**src/rtl/ntt_fifo_reader.sv**
```systemverilog
// Drains one NTT polynomial buffer as (coeff[k], coeff[k+N/2]) pairs through a
// two-entry output queue, with one-cycle read latency and credit-based issue.
module ntt_fifo_reader #(
  parameter int ADDR_WIDTH = 10,
  parameter int DATA_WIDTH = 64
) (
  input  logic                  clk,
  input  logic                  rstn,
  input  logic                  enable,
  input  logic                  empty,
  output logic [ADDR_WIDTH-1:0] rd_addrA,
  output logic [ADDR_WIDTH-1:0] rd_addrB,
  input  logic [DATA_WIDTH-1:0] rd_dA,
  input  logic [DATA_WIDTH-1:0] rd_dB,
  output logic                  rd_finish,
  output logic                  out_valid,
  input  logic                  out_ready,
  output logic [DATA_WIDTH-1:0] out_a,
  output logic [DATA_WIDTH-1:0] out_b,
  output logic                  out_last,
  output logic                  busy
);

  localparam int KW = ADDR_WIDTH - 1;

  typedef enum logic [1:0] {IDLE, READ, DRAIN} state_t;

  state_t                state_q, state_d;
  logic [KW-1:0]         k_q, k_d;
  logic                  pend_q, pend_d;
  logic                  pend_last_q, pend_last_d;
  logic                  settle_q, settle_d;
  logic [1:0]            cnt_q, cnt_d;
  logic [DATA_WIDTH-1:0] q0_a_q, q0_a_d, q0_b_q, q0_b_d;
  logic [DATA_WIDTH-1:0] q1_a_q, q1_a_d, q1_b_q, q1_b_d;
  logic                  q0_last_q, q0_last_d, q1_last_q, q1_last_d;

  logic                  pop;
  logic                  push;
  logic                  issue;
  logic [1:0]            occ;

  assign out_valid = (cnt_q != 2'd0);
  assign pop       = out_valid & out_ready;
  assign push      = pend_q;
  // Slots committed after this cycle's pop; a new read may claim one if free.
  assign occ       = cnt_q + {1'b0, pend_q} - {1'b0, pop};

  assign rd_addrA  = {1'b0, k_q};
  assign rd_addrB  = {1'b1, k_q};
  assign out_a     = q0_a_q;
  assign out_b     = q0_b_q;
  assign out_last  = q0_last_q;

  always_ff @(posedge clk or negedge rstn) begin
    if (!rstn) begin
      state_q     <= IDLE;
      k_q         <= '0;
      pend_q      <= 1'b0;
      pend_last_q <= 1'b0;
      settle_q    <= 1'b0;
      cnt_q       <= 2'd0;
      q0_a_q      <= '0;
      q0_b_q      <= '0;
      q0_last_q   <= 1'b0;
      q1_a_q      <= '0;
      q1_b_q      <= '0;
      q1_last_q   <= 1'b0;
    end else begin
      state_q     <= state_d;
      k_q         <= k_d;
      pend_q      <= pend_d;
      pend_last_q <= pend_last_d;
      settle_q    <= settle_d;
      cnt_q       <= cnt_d;
      q0_a_q      <= q0_a_d;
      q0_b_q      <= q0_b_d;
      q0_last_q   <= q0_last_d;
      q1_a_q      <= q1_a_d;
      q1_b_q      <= q1_b_d;
      q1_last_q   <= q1_last_d;
    end
  end

  always_comb begin
    state_d = state_q;
    case (state_q)
      IDLE:    if (enable && !empty && !settle_q) state_d = READ;
      READ:    if (issue && (k_q == {KW{1'b1}})) state_d = DRAIN;
      DRAIN:   if (!pend_q) state_d = IDLE;
      default: state_d = IDLE;
    endcase
  end

  always_comb begin
    rd_finish = (state_q == IDLE);
    busy      = (state_q != IDLE);
    issue     = (state_q == READ) && (occ < 2'd2);
  end

  always_comb begin
    k_d         = issue ? k_q + 1'b1 : k_q;
    pend_d      = issue;
    pend_last_d = issue && (k_q == {KW{1'b1}});
    // Empty is ignored for one IDLE cycle so the sink sees the rd_finish edge.
    settle_d    = (state_q == DRAIN) && !pend_q;
    cnt_d       = cnt_q + {1'b0, push} - {1'b0, pop};
    q0_a_d      = q0_a_q;
    q0_b_d      = q0_b_q;
    q0_last_d   = q0_last_q;
    q1_a_d      = q1_a_q;
    q1_b_d      = q1_b_q;
    q1_last_d   = q1_last_q;
    if (pop) begin
      q0_a_d    = q1_a_q;
      q0_b_d    = q1_b_q;
      q0_last_d = q1_last_q;
    end
    if (push) begin
      if ((cnt_q == 2'd0) || (pop && cnt_q == 2'd1)) begin
        q0_a_d    = rd_dA;
        q0_b_d    = rd_dB;
        q0_last_d = pend_last_q;
      end else begin
        q1_a_d    = rd_dA;
        q1_b_d    = rd_dB;
        q1_last_d = pend_last_q;
      end
    end
  end

endmodule

```
**config.mk**
```make
export PLATFORM = ihp-sg13g2
export DESIGN_NAME = ntt_fifo_reader
export DESIGN_NICKNAME = d
export VERILOG_FILES = /design/src/rtl/ntt_fifo_reader.sv
export SDC_FILE = /design/constraint.sdc
export NUM_CORES = 1
export LEC_CHECK = 0
export BUFFER_PORTS_ARGS = -buffer_cell sg13g2_buf_2
export CAP_MARGIN = 20
export CORE_ASPECT_RATIO = 0.7
export CORE_UTILIZATION = 23
export DETAILED_ROUTE_END_ITERATION = 7
export PLACE_DENSITY = 0.42
export RECOVER_POWER = 25
export SYNTH_ARGS = -nofsm -noshare
export SYNTH_HDL_FRONTEND = slang
export SYNTH_SLANG_ARGS = --single-unit
export TNS_END_PERCENT = 30
```
**constraint.sdc**
```tcl
create_clock -name clk -period 1.4 [get_ports clk]
set_clock_uncertainty 0.1 [all_clocks]
set_input_delay 0.21 -clock clk [delete_from_list [all_inputs] [get_ports clk]]
set_output_delay 0.21 -clock clk [all_outputs]
set_load 0.01 [all_outputs]
```
# Word level (Yosys, flattened, before mapping)
# Cells that the tools add are included.
[totals]
ff_bits = 274
latch_bits = 0
mem_bits_rw = 0
romBits = 0
in_bits = 133
wordCells = 54
memories = 0
[classes]
add_sub_neg = 3
multipliers = 0
n_div = 0
order_cmp = 1
eq_ne = 7
shift = 0
mux = 13
bitwise = 2
n_reduce_logical = 16
[op_table]
columns = ["cell", "n"]
rows = [
  ["$mux 64", 6],
  ["$add 9x1->9 const B", 1],
  ["$eq 9x9->1 const B", 1],
  ["$logic_and 1x1->1", 6],
  ["$mux 2", 3],
  ["$pmux 2 s3", 1],
  ["$eq 2x1->1 const B", 2],
  ["$logic_not 2->1", 2],
  ["$ne 2x2->1 const B", 2],
  ["$reduce_bool 2->1", 2],
  ["$logic_not 1->1", 3],
  ["$mux 1", 3],
  ["$reduce_and 3->1", 1],
  ["$add 2x1->2", 1],
  ["$eq 2x2->1 const B", 1],
  ["$lt 2x2->1 const B", 1],
  ["$ne 2x1->1 const B", 1],
  ["$reduce_and 2->1", 1],
  ["$sub 2x1->2", 1],
  ["$and 1x1->1", 1],
  ["$logic_or 1x1->1", 1],
  ["$not 1->1", 1],
]

# Depth between registers and ports, before layout
# Gate-level depths: netlist (run 1).
[logic_depth]
depth_word = 8
mapped_depth = 8
ltp_nobuf = 4

# Worst setup path after synthesis (run 1)
# Ideal clock, no wire load.
[synth_timing]
path_kind = "flip-flop to flip-flop"
startpoint = "register cnt_q[0]"
endpoint = "register q1_a_q[0]"
setup_time_ns = 0.122
t_arrival_ns = 0.877
setup_slack_ns = 0.301
stages_incl_launch_ff = 8
n_path_buf = 4
period_less_slack_ns = 1.099
path_cell_list = "dfrbpq_1 buf_8 nor2b_2 o21ai_1 buf_4 buf_16 buf_16 mux2_1"
[synth_between]
elab_chain_cells = 6
[synth_lines]
columns = ["item", "line_no", "rtl"]
rows = [
  ["from (decl)", "33", "logic [1:0] cnt_q, cnt_d;"],
  ["from (signal assigned)", "75", "cnt_q <= cnt_d;"],
  ["$reduce_bool 2->1", "43", "assign out_valid = (cnt_q != 2'd0);"],
  ["$and 1x1->1", "44", "assign pop = out_valid & out_ready;"],
  ["$logic_and 1x1->1", "120", "if ((cnt_q == 2'd0) || (pop && cnt_q == 2'd1)) begin"],
  ["$logic_or 1x1->1 (*)", "120", ""],
  ["$not 1->1 (no line) (*)", "--", ""],
  ["$reduce_and 2->1 (no line) (*)", "--", ""],
  ["to (signal assigned)", "79", "q1_a_q <= q1_a_d;"],
  ["to (decl)", "35", "logic [DATA_WIDTH-1:0] q1_a_q, q1_a_d, q1_b_q, q1_b_d;"],
]
# Every way passes the cells marked *; elsewhere a longest branch is shown, timed or not.
# A chain may end at the register's enable or synchronous reset.

# Worst setup path in the final report (run 1)
[layout_timing]
startpoint = "register cnt_q[0]"
endpoint = "register q1_a_q[48]"
# Same word-level chain as after synthesis.

==> results.txt, run 1 <==
Dpl hpwl = 40.3 mm
Simple-gate share of the synthesized area = 10.8%
Leak pwr = 4.50 uW
Final-report max-slew violation count = 0
CTS tree = built
Slew HR = 86.3%
Rows = 69
WHS = 85.6 ps
Core Area = 98000 um2
Final Wtd Congestion = 0.493
Area of the multi-input gates = 7410 um2
Tap Cells = 0
CTS Root Buffer Type = buf_16
Mux share of post-synthesis cell area = 10.4%
Post-Synthesis Cells = 1074
CP Class = reg2reg
Post-synthesis compound-gate area fraction = 10.7%
Routing usage on Metal4 = 0%
Synth Net Count = 1207
Largest cells by area after synthesis = dfrbpq_1 59%, mux2_1 10%, o21ai_1 5.4%
Yosys top cell by area = dfrbpq_1
Full die area = 123000 um2
Number of synthesized register bits = 274
Routing usage on Metal2 = 13.1%
First-pass GRT wire length = 78.4 mm
Initial antenna violation count = 0
Yosys top cell area share = 58.9%
Syn-to-layout area delta = 31.4%
Max-fanout violation count = 0
Tightest Pin Transition = 343 ps
Routed wl Metal3 = 23.8 mm
Worst Setup Slack, final = 94.8 ps
Register area share after synthesis = 58.9%
Vias = 9427
Status = finished clean
DR iter-0 viols = 288
Crit-path max cell delay = 200 ps
Max Fclk = 766 MHz
Worst Path Max Fanout = 7
Largest family of logic cells by synthesized area = simple AND/OR/NAND/NOR gates
Netlist Area Pre-Place = 22800 um2
Max-cap violations = 0
Synth cell count leaders = 274 x dfrbpq_1, 135 x o21ai_1, 134 x and2_1, 131 x a21oi_1, 130 x mux2_1
Warnings, synthesis = 1
Ports = 285
Critical path, cell by cell = nor2b_2, o21ai_1, buf_2, buf_8, buf_1, buf_2, mux2_1
Pwr/cell area = 1180 nW/um2
Die X = 411 um
Nets = 1776
CTS buffer count = 44
Hold depth = 4
Final Hold Vio Count = 0
XOR/XNOR share of the synthesized area = 0.637%
DR WL/cell = 32.0 um
Sink Count = 274
DP Area = 25600 um2
Worst-case reg-to-reg path depth = 7
DP Worst Slack = -168 ps
Residual DRC = 0
Slowest-stage cell, CP = dfrbpq_2
Final ANT Viol Nets = 0
Seq. cell area = 13400 um2
Most common cell in the netlist = dfrbpq_1
Maximum VDD drop = 30800 uV
Crit end category = flip-flop
Syn_area_per_cell = 21.2 um2
Routed wl Metal4 = 149 um
Crit path top cell by count = buf_2
Detailed-routing wirelength on Metal2 = 28.7 mm
Tmin final = 1310 ps
Largest net degree at the start of global routing = 9
Worst EP required = 1450 ps
Share of cells above drive strength 1 = 25.5%
Worst hold path class = in2reg
Yosys cell types = 28
Pwr Total = 35300 uW
Vias in the first global route = 10573
Die span in y = 298 um
GR Util Metal3 = 9.21%
Vias per cell = 5.72
Final WL = 52.7 mm
Final Instance Area = 29900 um2
Initial Util = 23.2%
Final setup vio count = 0
Crit path DAT = 1360 ps
Fill cell count = 6390
Synth Flop Type = dfrbpq_1
Clk buf depth = 3
Clock Latency Late Sink = 270 ps
CP Launch Type = flip-flop
Layer with the highest usage = Metal2
DRT Pass-1 Iters = 4
Remaining global-route overflow = 0
Port Buffers = 282
All-layer global routing usage = 5.49%
Register clock-pin slew on the reported worst setup and hold paths = 30 ps
Number of diodes = 0
Final worst path period share = 93.2%
H-tree Lvls = 3
[cell type report]
type	instances	area share (%)
inverters	6	0.109
repair buffers	616	22.7
tie cells	2	0.0485
flip-flops and latches	274	44.8
clock buffers	50	7.58
multi-input cells	699	24.8
[placed cells by master (no fill, tap or decap), types with 2 or more instances in the layout]
| cell type | instances |
|---|---|
| and3_1 | 4 |
| a21oi_1 | 131 |
| nand4_1 | 7 |
| buf_16 | 50 |
| and2_1 | 133 |
| dlygate4sd3_1 | 129 |
| and4_1 | 3 |
| nor2b_1 | 2 |
| nand2_1 | 129 |
| o21ai_1 | 135 |
| dfrbpq_1 | 272 |
| or2_1 | 2 |
| buf_2 | 321 |
| buf_4 | 12 |
| buf_1 | 125 |
| buf_8 | 29 |
| nand2b_1 | 3 |
| xnor2_1 | 10 |
| dfrbpq_2 | 2 |
| mux2_1 | 130 |
| inv_1 | 6 |
| nor2b_2 | 3 |
[worst paths after layout]
| path | slack, ps | startpoint | end |
|---|---|---|---|
| max | 90 | cnt_q[0] | q1_a_q[48] |
| min | 90 | enable | state_q[0] |
| max reg2reg | 90 | cnt_q[0] | q1_a_q[48] |
| min reg2reg | 180 | pend_last_q | out_last |
| max in group asynchronous | 240 | rstn | q1_a_q[36] |
| min in group asynchronous | 480 | rstn | q1_b_q[46] |
[sequential cells by signal (all words and copies together) (netlist names), 2 cells and up]
register,cells
cnt_q,2
k_q,9
out_a,64
out_b,64
q1_a_q,64
q1_b_q,64
state_q,2
[per-layer routing]
metal   vias to the layer above  share of wire [%]
Metal1                     5019                  -
Metal2                     4386                 54
Metal3                       22                 45
Metal4                        0               0.28
Metal5                        -                  0
[worst max-delay path, delay by kind of cell, from the launching register on]
kind	cells	cell delay [ps]
multiplexers	1	180
AO/OA/AOI/OAI	1	90
flip-flops	1	200
AND/OR/NAND/NOR	1	110
buffers and inverters	4	510
[cell families (layout without fill, tap and decap cells)]
family,count (synthesis),after routing
compound gates,268,268
xor+xnor,10,10
buf+inv,99,672
flops,274,274
mux,130,130
other cells,2,2
simple gates,291,291
[metrics by stage]
| step | utilization (%) | setup TNS, ps | instances |
|---|---|---|---|
| 6_report | 30.5 | 0 | 1647 |
| 2_1_floorplan | - | 0 | 1074 |
| 3_5_place_dp | 26.1 | -1470 | 1464 |
| 3_3_place_gp | 26.1 | 0 | 1460 |
| 5_1_grt | 30.5 | -7.78 | 1647 |
| 4_1_cts | 30.6 | 0 | 1643 |
[power by group]
part           total (uW)  switching [uW]  internal (uW)
Combinational       10300            4760           5570
Clock                7750            2560           5190
Sequential          17200            1330          15900
Total               35300            8650          26700
[repair_timing]
item                                   4_1_cts  5_1_grt
pin swaps                                    1        3
resized for setup                            3       12
hold buffers                               129        0
endpoints found under the hold margin      212        0
setup endpoints to repair                   17       92
setup buffers                                0        4
Note: power is estimated with default switching activity, not from simulation.
==> run 2, diff against run 1 <==
--- a/config.mk
+++ b/config.mk
@@ -12,6 +12,7 @@
 export DETAILED_ROUTE_END_ITERATION = 7
 export PLACE_DENSITY = 0.42
 export RECOVER_POWER = 25
+export REMOVE_ABC_BUFFERS = 1
 export SYNTH_ARGS = -nofsm -noshare
 export SYNTH_HDL_FRONTEND = slang
 export SYNTH_SLANG_ARGS = --single-unit
==> results.txt, run 2 (same netlist as run 1, synthesis figures left out) <==
Final Instance Area = 30300 um2
Port Buffers = 282
First-pass GRT wire length = 78.5 mm
DRT Pass-1 Iters = 4
Final setup vio count = 0
Sequential Power Share = 48.0%
Worst Setup Slack, final = 114 ps
Slew HR = 89.9%
Number of diodes = 0
Maximum VDD drop = 14900 uV
Die span in y = 298 um
Leak pwr = 4.50 uW
Net Sw Frac = 24.1%
Max-cap violations = 0
Remaining global-route overflow = 0
Critical path, cell by cell = nor2b_2, o21ai_1, buf_8, buf_8, buf_1, mux2_1
Worst Path Max Fanout = 8
Final Wtd Congestion = 0.504
Most common cell after layout, fill and taps aside = buf_2
Clock Latency Late Sink = 270 ps
Crit end category = flip-flop
Max Fclk = 777 MHz
Crit-path max cell delay = 220 ps
Status = finished clean
Final Hold Vio Count = 0
Largest net degree at the start of global routing = 9
Pwr Total = 36000 uW
Tightest Pin Transition = 252 ps
Worst EP required = 1450 ps
Core Area = 98000 um2
Crit path top cell by count = buf_8
Post-CTS setup buffer count = 0
Worst hold path class = in2reg
DR WL/cell = 32.0 um
Dpl hpwl = 40.6 mm
Vias per cell = 5.74
DP Area = 26000 um2
Switch Pwr = 8680 uW
Die X = 411 um
Worst-case reg-to-reg path depth = 6
Slowest-stage cell, CP = dfrbpq_1
All-layer global routing usage = 5.51%
WHS = 52.9 ps
Ports = 285
DP Worst Slack = -95.8 ps
Setup TNS = 0 ps
Clk buf depth = 3
Vias in the first global route = 10487
Initial antenna violation count = 0
Clock power share = 21.4%
Reg-to-reg slack, setup = 110 ps
Share of cells above drive strength 1 = 26.0%
Final ANT Viol Nets = 0
CP Class = reg2reg
Residual DRC = 0
Max-fanout violation count = 0
Full die area = 123000 um2
Internal power = 27300 uW
Crit path DAT = 1330 ps
Sink Count = 274
Hold Path Sink = state_q[0]
CP Launch Type = flip-flop
Reg-to-Reg Start = cnt_q[0]
Final-report max-slew violation count = 0
Final WL = 52.5 mm
Rows = 69
RSZ-0062 raised after global routing = true
H-tree Lvls = 3
Initial Util = 23.2%
Final worst path period share = 91.9%
Nets = 1771
CTS Root Buffer Type = buf_16
CTS buffer count = 44
Hold depth = 3
Syn-to-layout area delta = 32.8%
Worst path bufs/invs = 3
Crit-path leading delay family = buffers and inverters
Vias = 9427
Hold Startpoint = empty
DR iter-0 viols = 368
Critical R2R Capture = q1_b_q[17]
Pwr/cell area = 1190 nW/um2
CTS tree = built
Tap Cells = 0
Tmin final = 1290 ps
Register clock-pin slew on the reported worst setup and hold paths = 20 ps
Commonest non-fill, non-tap cells in the layout = 318 x buf_2, 274 x dfrbpq_1, 135 x o21ai_1
Logic pwr share = 30.6%
## run 2: cell types whose count changed in the layout (fill, tap and decap cells not counted)
cell and delta:
and2_1 +1, buf_2 -3, buf_8 +10, dfrbpq_1 +2, and2_2 -1, buf_1 -14, dlygate4sd3_1 -1, dfrbpq_2 -2
buf_16 +6, buf_4 -3
## run 2: how the worst max path moves through the flow
stage / from / end / slack (ps) / cells after the start
floorplan: cnt_q[0] / q1_a_q[0] / -4380 / 3
global placement: out_ready / q1_b_q[54] / 60 / 7
detailed placement: cnt_q[0] / out_a[23] / -100 / 8
CTS: cnt_q[0] / out_b[37] / 10 / 8
global route: pend_q / out_a[34] / -4 / 7
finish: cnt_q[0] / q1_b_q[17] / 110 / 6
## run 2: repair_timing
| item | CTS | global route |
|---|---|---|
| pin swaps | 0 | 1 |
| hold buffers | 128 | 0 |
| setup endpoints to repair | 9 | 31 |
| endpoints found under the hold margin | 206 | 0 |
| resized for setup | 1 | 6 |
## run 2: power by group through the flow
stage / clock, uW / sequential, uW / combinational [uW]
5_1_grt: 8160 / 17600 / 12200
2_1_floorplan: 0 / 17100 / 5110
6_report: 7710 / 17200 / 11000
3_5_place_dp: 0 / 17400 / 11000
4_1_cts: 7860 / 17300 / 11300
3_3_place_gp: 0 / 17400 / 11000
## run 2: routing by layer
metal   up-vias  GRT usage [%]  wire [um]
Metal1     5009              -          -
Metal5        -              0          0
Metal3       54           8.94      23000
Metal2     4364           13.6      29400
Metal4        0              0        218
## run 2: metrics by stage
| step | utilization (%) | cells |
|---|---|---|
| after CTS | 31.0 | 1642 |
| after detailed placement | 26.5 | 1464 |
| after global placement | 26.5 | 1463 |
| final | 30.9 | 1642 |
| after floorplan | - | 981 |
| after global routing | 30.9 | 1642 |
## run 2: cell type report
cell class,count,area (um2)
Inverter,6,32.7
Fill cell,6329,67800
Sequential cell,274,13400
Multi-Input combinational cell,699,7410
Timing Repair Buffer,611,7100
Tie cell,2,14.5
Clock buffer,50,2270
## run 2: tightest hold or removal path, stage by stage
cell,delay (ps)
buf_2,50
nor4_1,40
a21o_1,80
==> run 3, diff against run 2 <==
--- a/config.mk
+++ b/config.mk
@@ -5,6 +5,7 @@
 export SDC_FILE = /design/constraint.sdc
 export NUM_CORES = 1
 export LEC_CHECK = 0
+export ABC_AREA = 1
 export BUFFER_PORTS_ARGS = -buffer_cell sg13g2_buf_2
 export CAP_MARGIN = 20
 export CORE_ASPECT_RATIO = 0.7
==> results.txt, run 3 <==
Status = finished clean
Worst setup path start = cnt_q[1]
Setup TNS = 0 ps
Slew HR = 82.5%
Final worst path period share = 91.8%
Most common cell after layout, fill and taps aside = buf_2
Largest net degree at the start of global routing = 9
Non-filler cells, final = 1938
Residual DRC = 0
Synth cell count leaders = 274 x dfrbpq_1, 269 x inv_1, 260 x a21oi_1, 136 x nor2_1, 134 x o21ai_1
Slowest-stage cell, CP = dfrbpq_1
Number of diodes = 0
Largest cells by area after synthesis = dfrbpq_1 59%, a21oi_1 10%, inv_1 6.4%
Worst-case reg-to-reg path depth = 10
Final Hold Vio Count = 0
Tap Cells = 0
Vias = 10460
RSZ-0062 raised after global routing = false
DR iter-0 viols = 359
Remaining global-route overflow = 0
Post-Synthesis Cells = 1351
DR WL/cell = 26.5 um
Worst hold path class = in2reg
Final setup vio count = 0
Core Area = 98000 um2
Final-report max-slew violation count = 0
Critical R2R Capture = out_a[51]
Syn_area_per_cell = 16.9 um2
Port Buffers = 282
Rows = 69
Number of synthesized register bits = 274
CTS Root Buffer Type = buf_16
Yosys top cell area share = 58.9%
Reg-to-Reg Start = cnt_q[1]
Worst Path Max Fanout = 8
Maximum VDD drop = 15300 uV
H-tree Lvls = 3
Crit path top cell by count = buf_4
Nets = 2067
Dpl hpwl = 40.1 mm
Reg-to-reg slack, setup = 120 ps
Vias per cell = 5.40
Clock Latency Late Sink = 280 ps
Commonest non-fill, non-tap cells in the layout = 331 x buf_2, 274 x dfrbpq_1, 268 x inv_1
Tmin final = 1280 ps
Ports = 285
Leak pwr = 4.43 uW
Register area share after synthesis = 58.9%
Max-cap violations = 0
Most common cell in the netlist = dfrbpq_1
Initial antenna violation count = 0
Register clock-pin slew on the reported worst setup and hold paths = 20 ps
DP Area = 26600 um2
Final ANT Viol Nets = 0
DRT Pass-1 Iters = 6
Worst setup path endpoint = out_a[51]
Initial Util = 23.3%
Yosys top cell by area = dfrbpq_1
Number of placed cells counting well taps = 1767
Fill cell count = 6466
First-pass GRT wire length = 79.5 mm
Final Instance Area = 30800 um2
All-layer global routing usage = 5.45%
CTS tree = built
Crit end category = flip-flop
Synth Flop Type = dfrbpq_1
Die X = 411 um
CP Launch Type = flip-flop
Yosys cell types = 25
Crit path DAT = 1340 ps
Crit-path max cell delay = 180 ps
Sink Count = 274
Critical path, cell by cell = inv_1, nand2_2, nor2_2, buf_8, buf_16, buf_4, buf_4, nor3_1, a21oi_1, o21ai_1
Vias in the first global route = 11570
Syn-to-layout area delta = 35.1%
Pwr/cell area = 1160 nW/um2
Share of cells above drive strength 1 = 24.7%
Worst EP required = 1460 ps
Final Wtd Congestion = 0.499
Netlist Area Pre-Place = 22800 um2
Max Fclk = 778 MHz
Final WL = 51.3 mm
Die span in y = 298 um
Clk buf depth = 3
Warnings, synthesis = 1
Max-fanout violation count = 0
Tightest Pin Transition = 440 ps
Full die area = 123000 um2
CP Class = reg2reg
CTS buffer count = 44
run 3: worst max-delay path: cells and delay by family, from the launching register on:
family / cells / cell delay [ps]
AO/OA/AOI/OAI: 2 / 130
buffers and inverters: 5 / 510
flip-flops: 1 / 180
AND/OR/NAND/NOR: 3 / 230
run 3: where the power goes:
part	total [uW]	internal [uW]	switching [uW]
combinational	11300	5230	6050
sequential	16800	15800	946
clock	7720	5190	2530
total	35800	26300	9530
run 3: cell families (layout without fill, tap and decap cells):
logic type | count (synthesis) | in the layout | synth area share (%)
AOI/OAI and AO/OA | 394 | 394 | 15.7
xor gates and xnor gates | 8 | 8 | 0.509
buffers and inverters | 370 | 957 | 13.8
DFF | 274 | 274 | 58.9
other | 2 | 2 | 0.0637
and+or+nand+nor | 303 | 303 | 11.0
run 3: final cells by class:
type / instances / area (um2) / share of cell area, %
flip-flops and latches: 274 / 13400 / 43.6
repair buffers: 637 / 7400 / 24.0
multi-input cells: 705 / 6210 / 20.2
clock buffers: 50 / 2270 / 7.37
inverters: 270 / 1470 / 4.78
tie cells: 2 / 14.5 / 0.0471
run 3: through the flow:
step	worst slack, ps	total power [uW]	utilization, %	hold slack [ps]
floorplan	-2770	20500	-	169
global route	3.70	38000	31.4	7.39
CTS	-8.95	36100	31.5	0.210
detailed placement	-214	28100	27.1	183
global placement	-12.7	28000	27.1	179
finish	115	35800	31.4	48.2
run 3: worst min-delay path by stage:
stage	slack (ps)	end	depth (start not counted)	from
floorplan	170	q1_a_q[0]	2	q1_a_q[0]
global placement	180	q1_a_q[25]	2	q1_a_q[25]
detailed placement	180	q1_a_q[36]	2	q1_a_q[36]
CTS	0.2	state_q[0]	3	empty
global route	7	q1_a_q[59]	3	rd_dA[59]
finish	50	state_q[0]	3	empty
run 3: layer usage:
metal	track usage [%]	wire (um)
Metal4	0	165
Metal5	0	0
Metal3	8.99	22600
Metal2	13.2	28600
run 3: repair_timing:
item,in CTS,in global routing
hold buffers,121,0
setup buffers,0,1
gates resized for setup,4,11
pin swaps,0,1
setup endpoints to repair,18,42
hold endpoints to repair,161,0
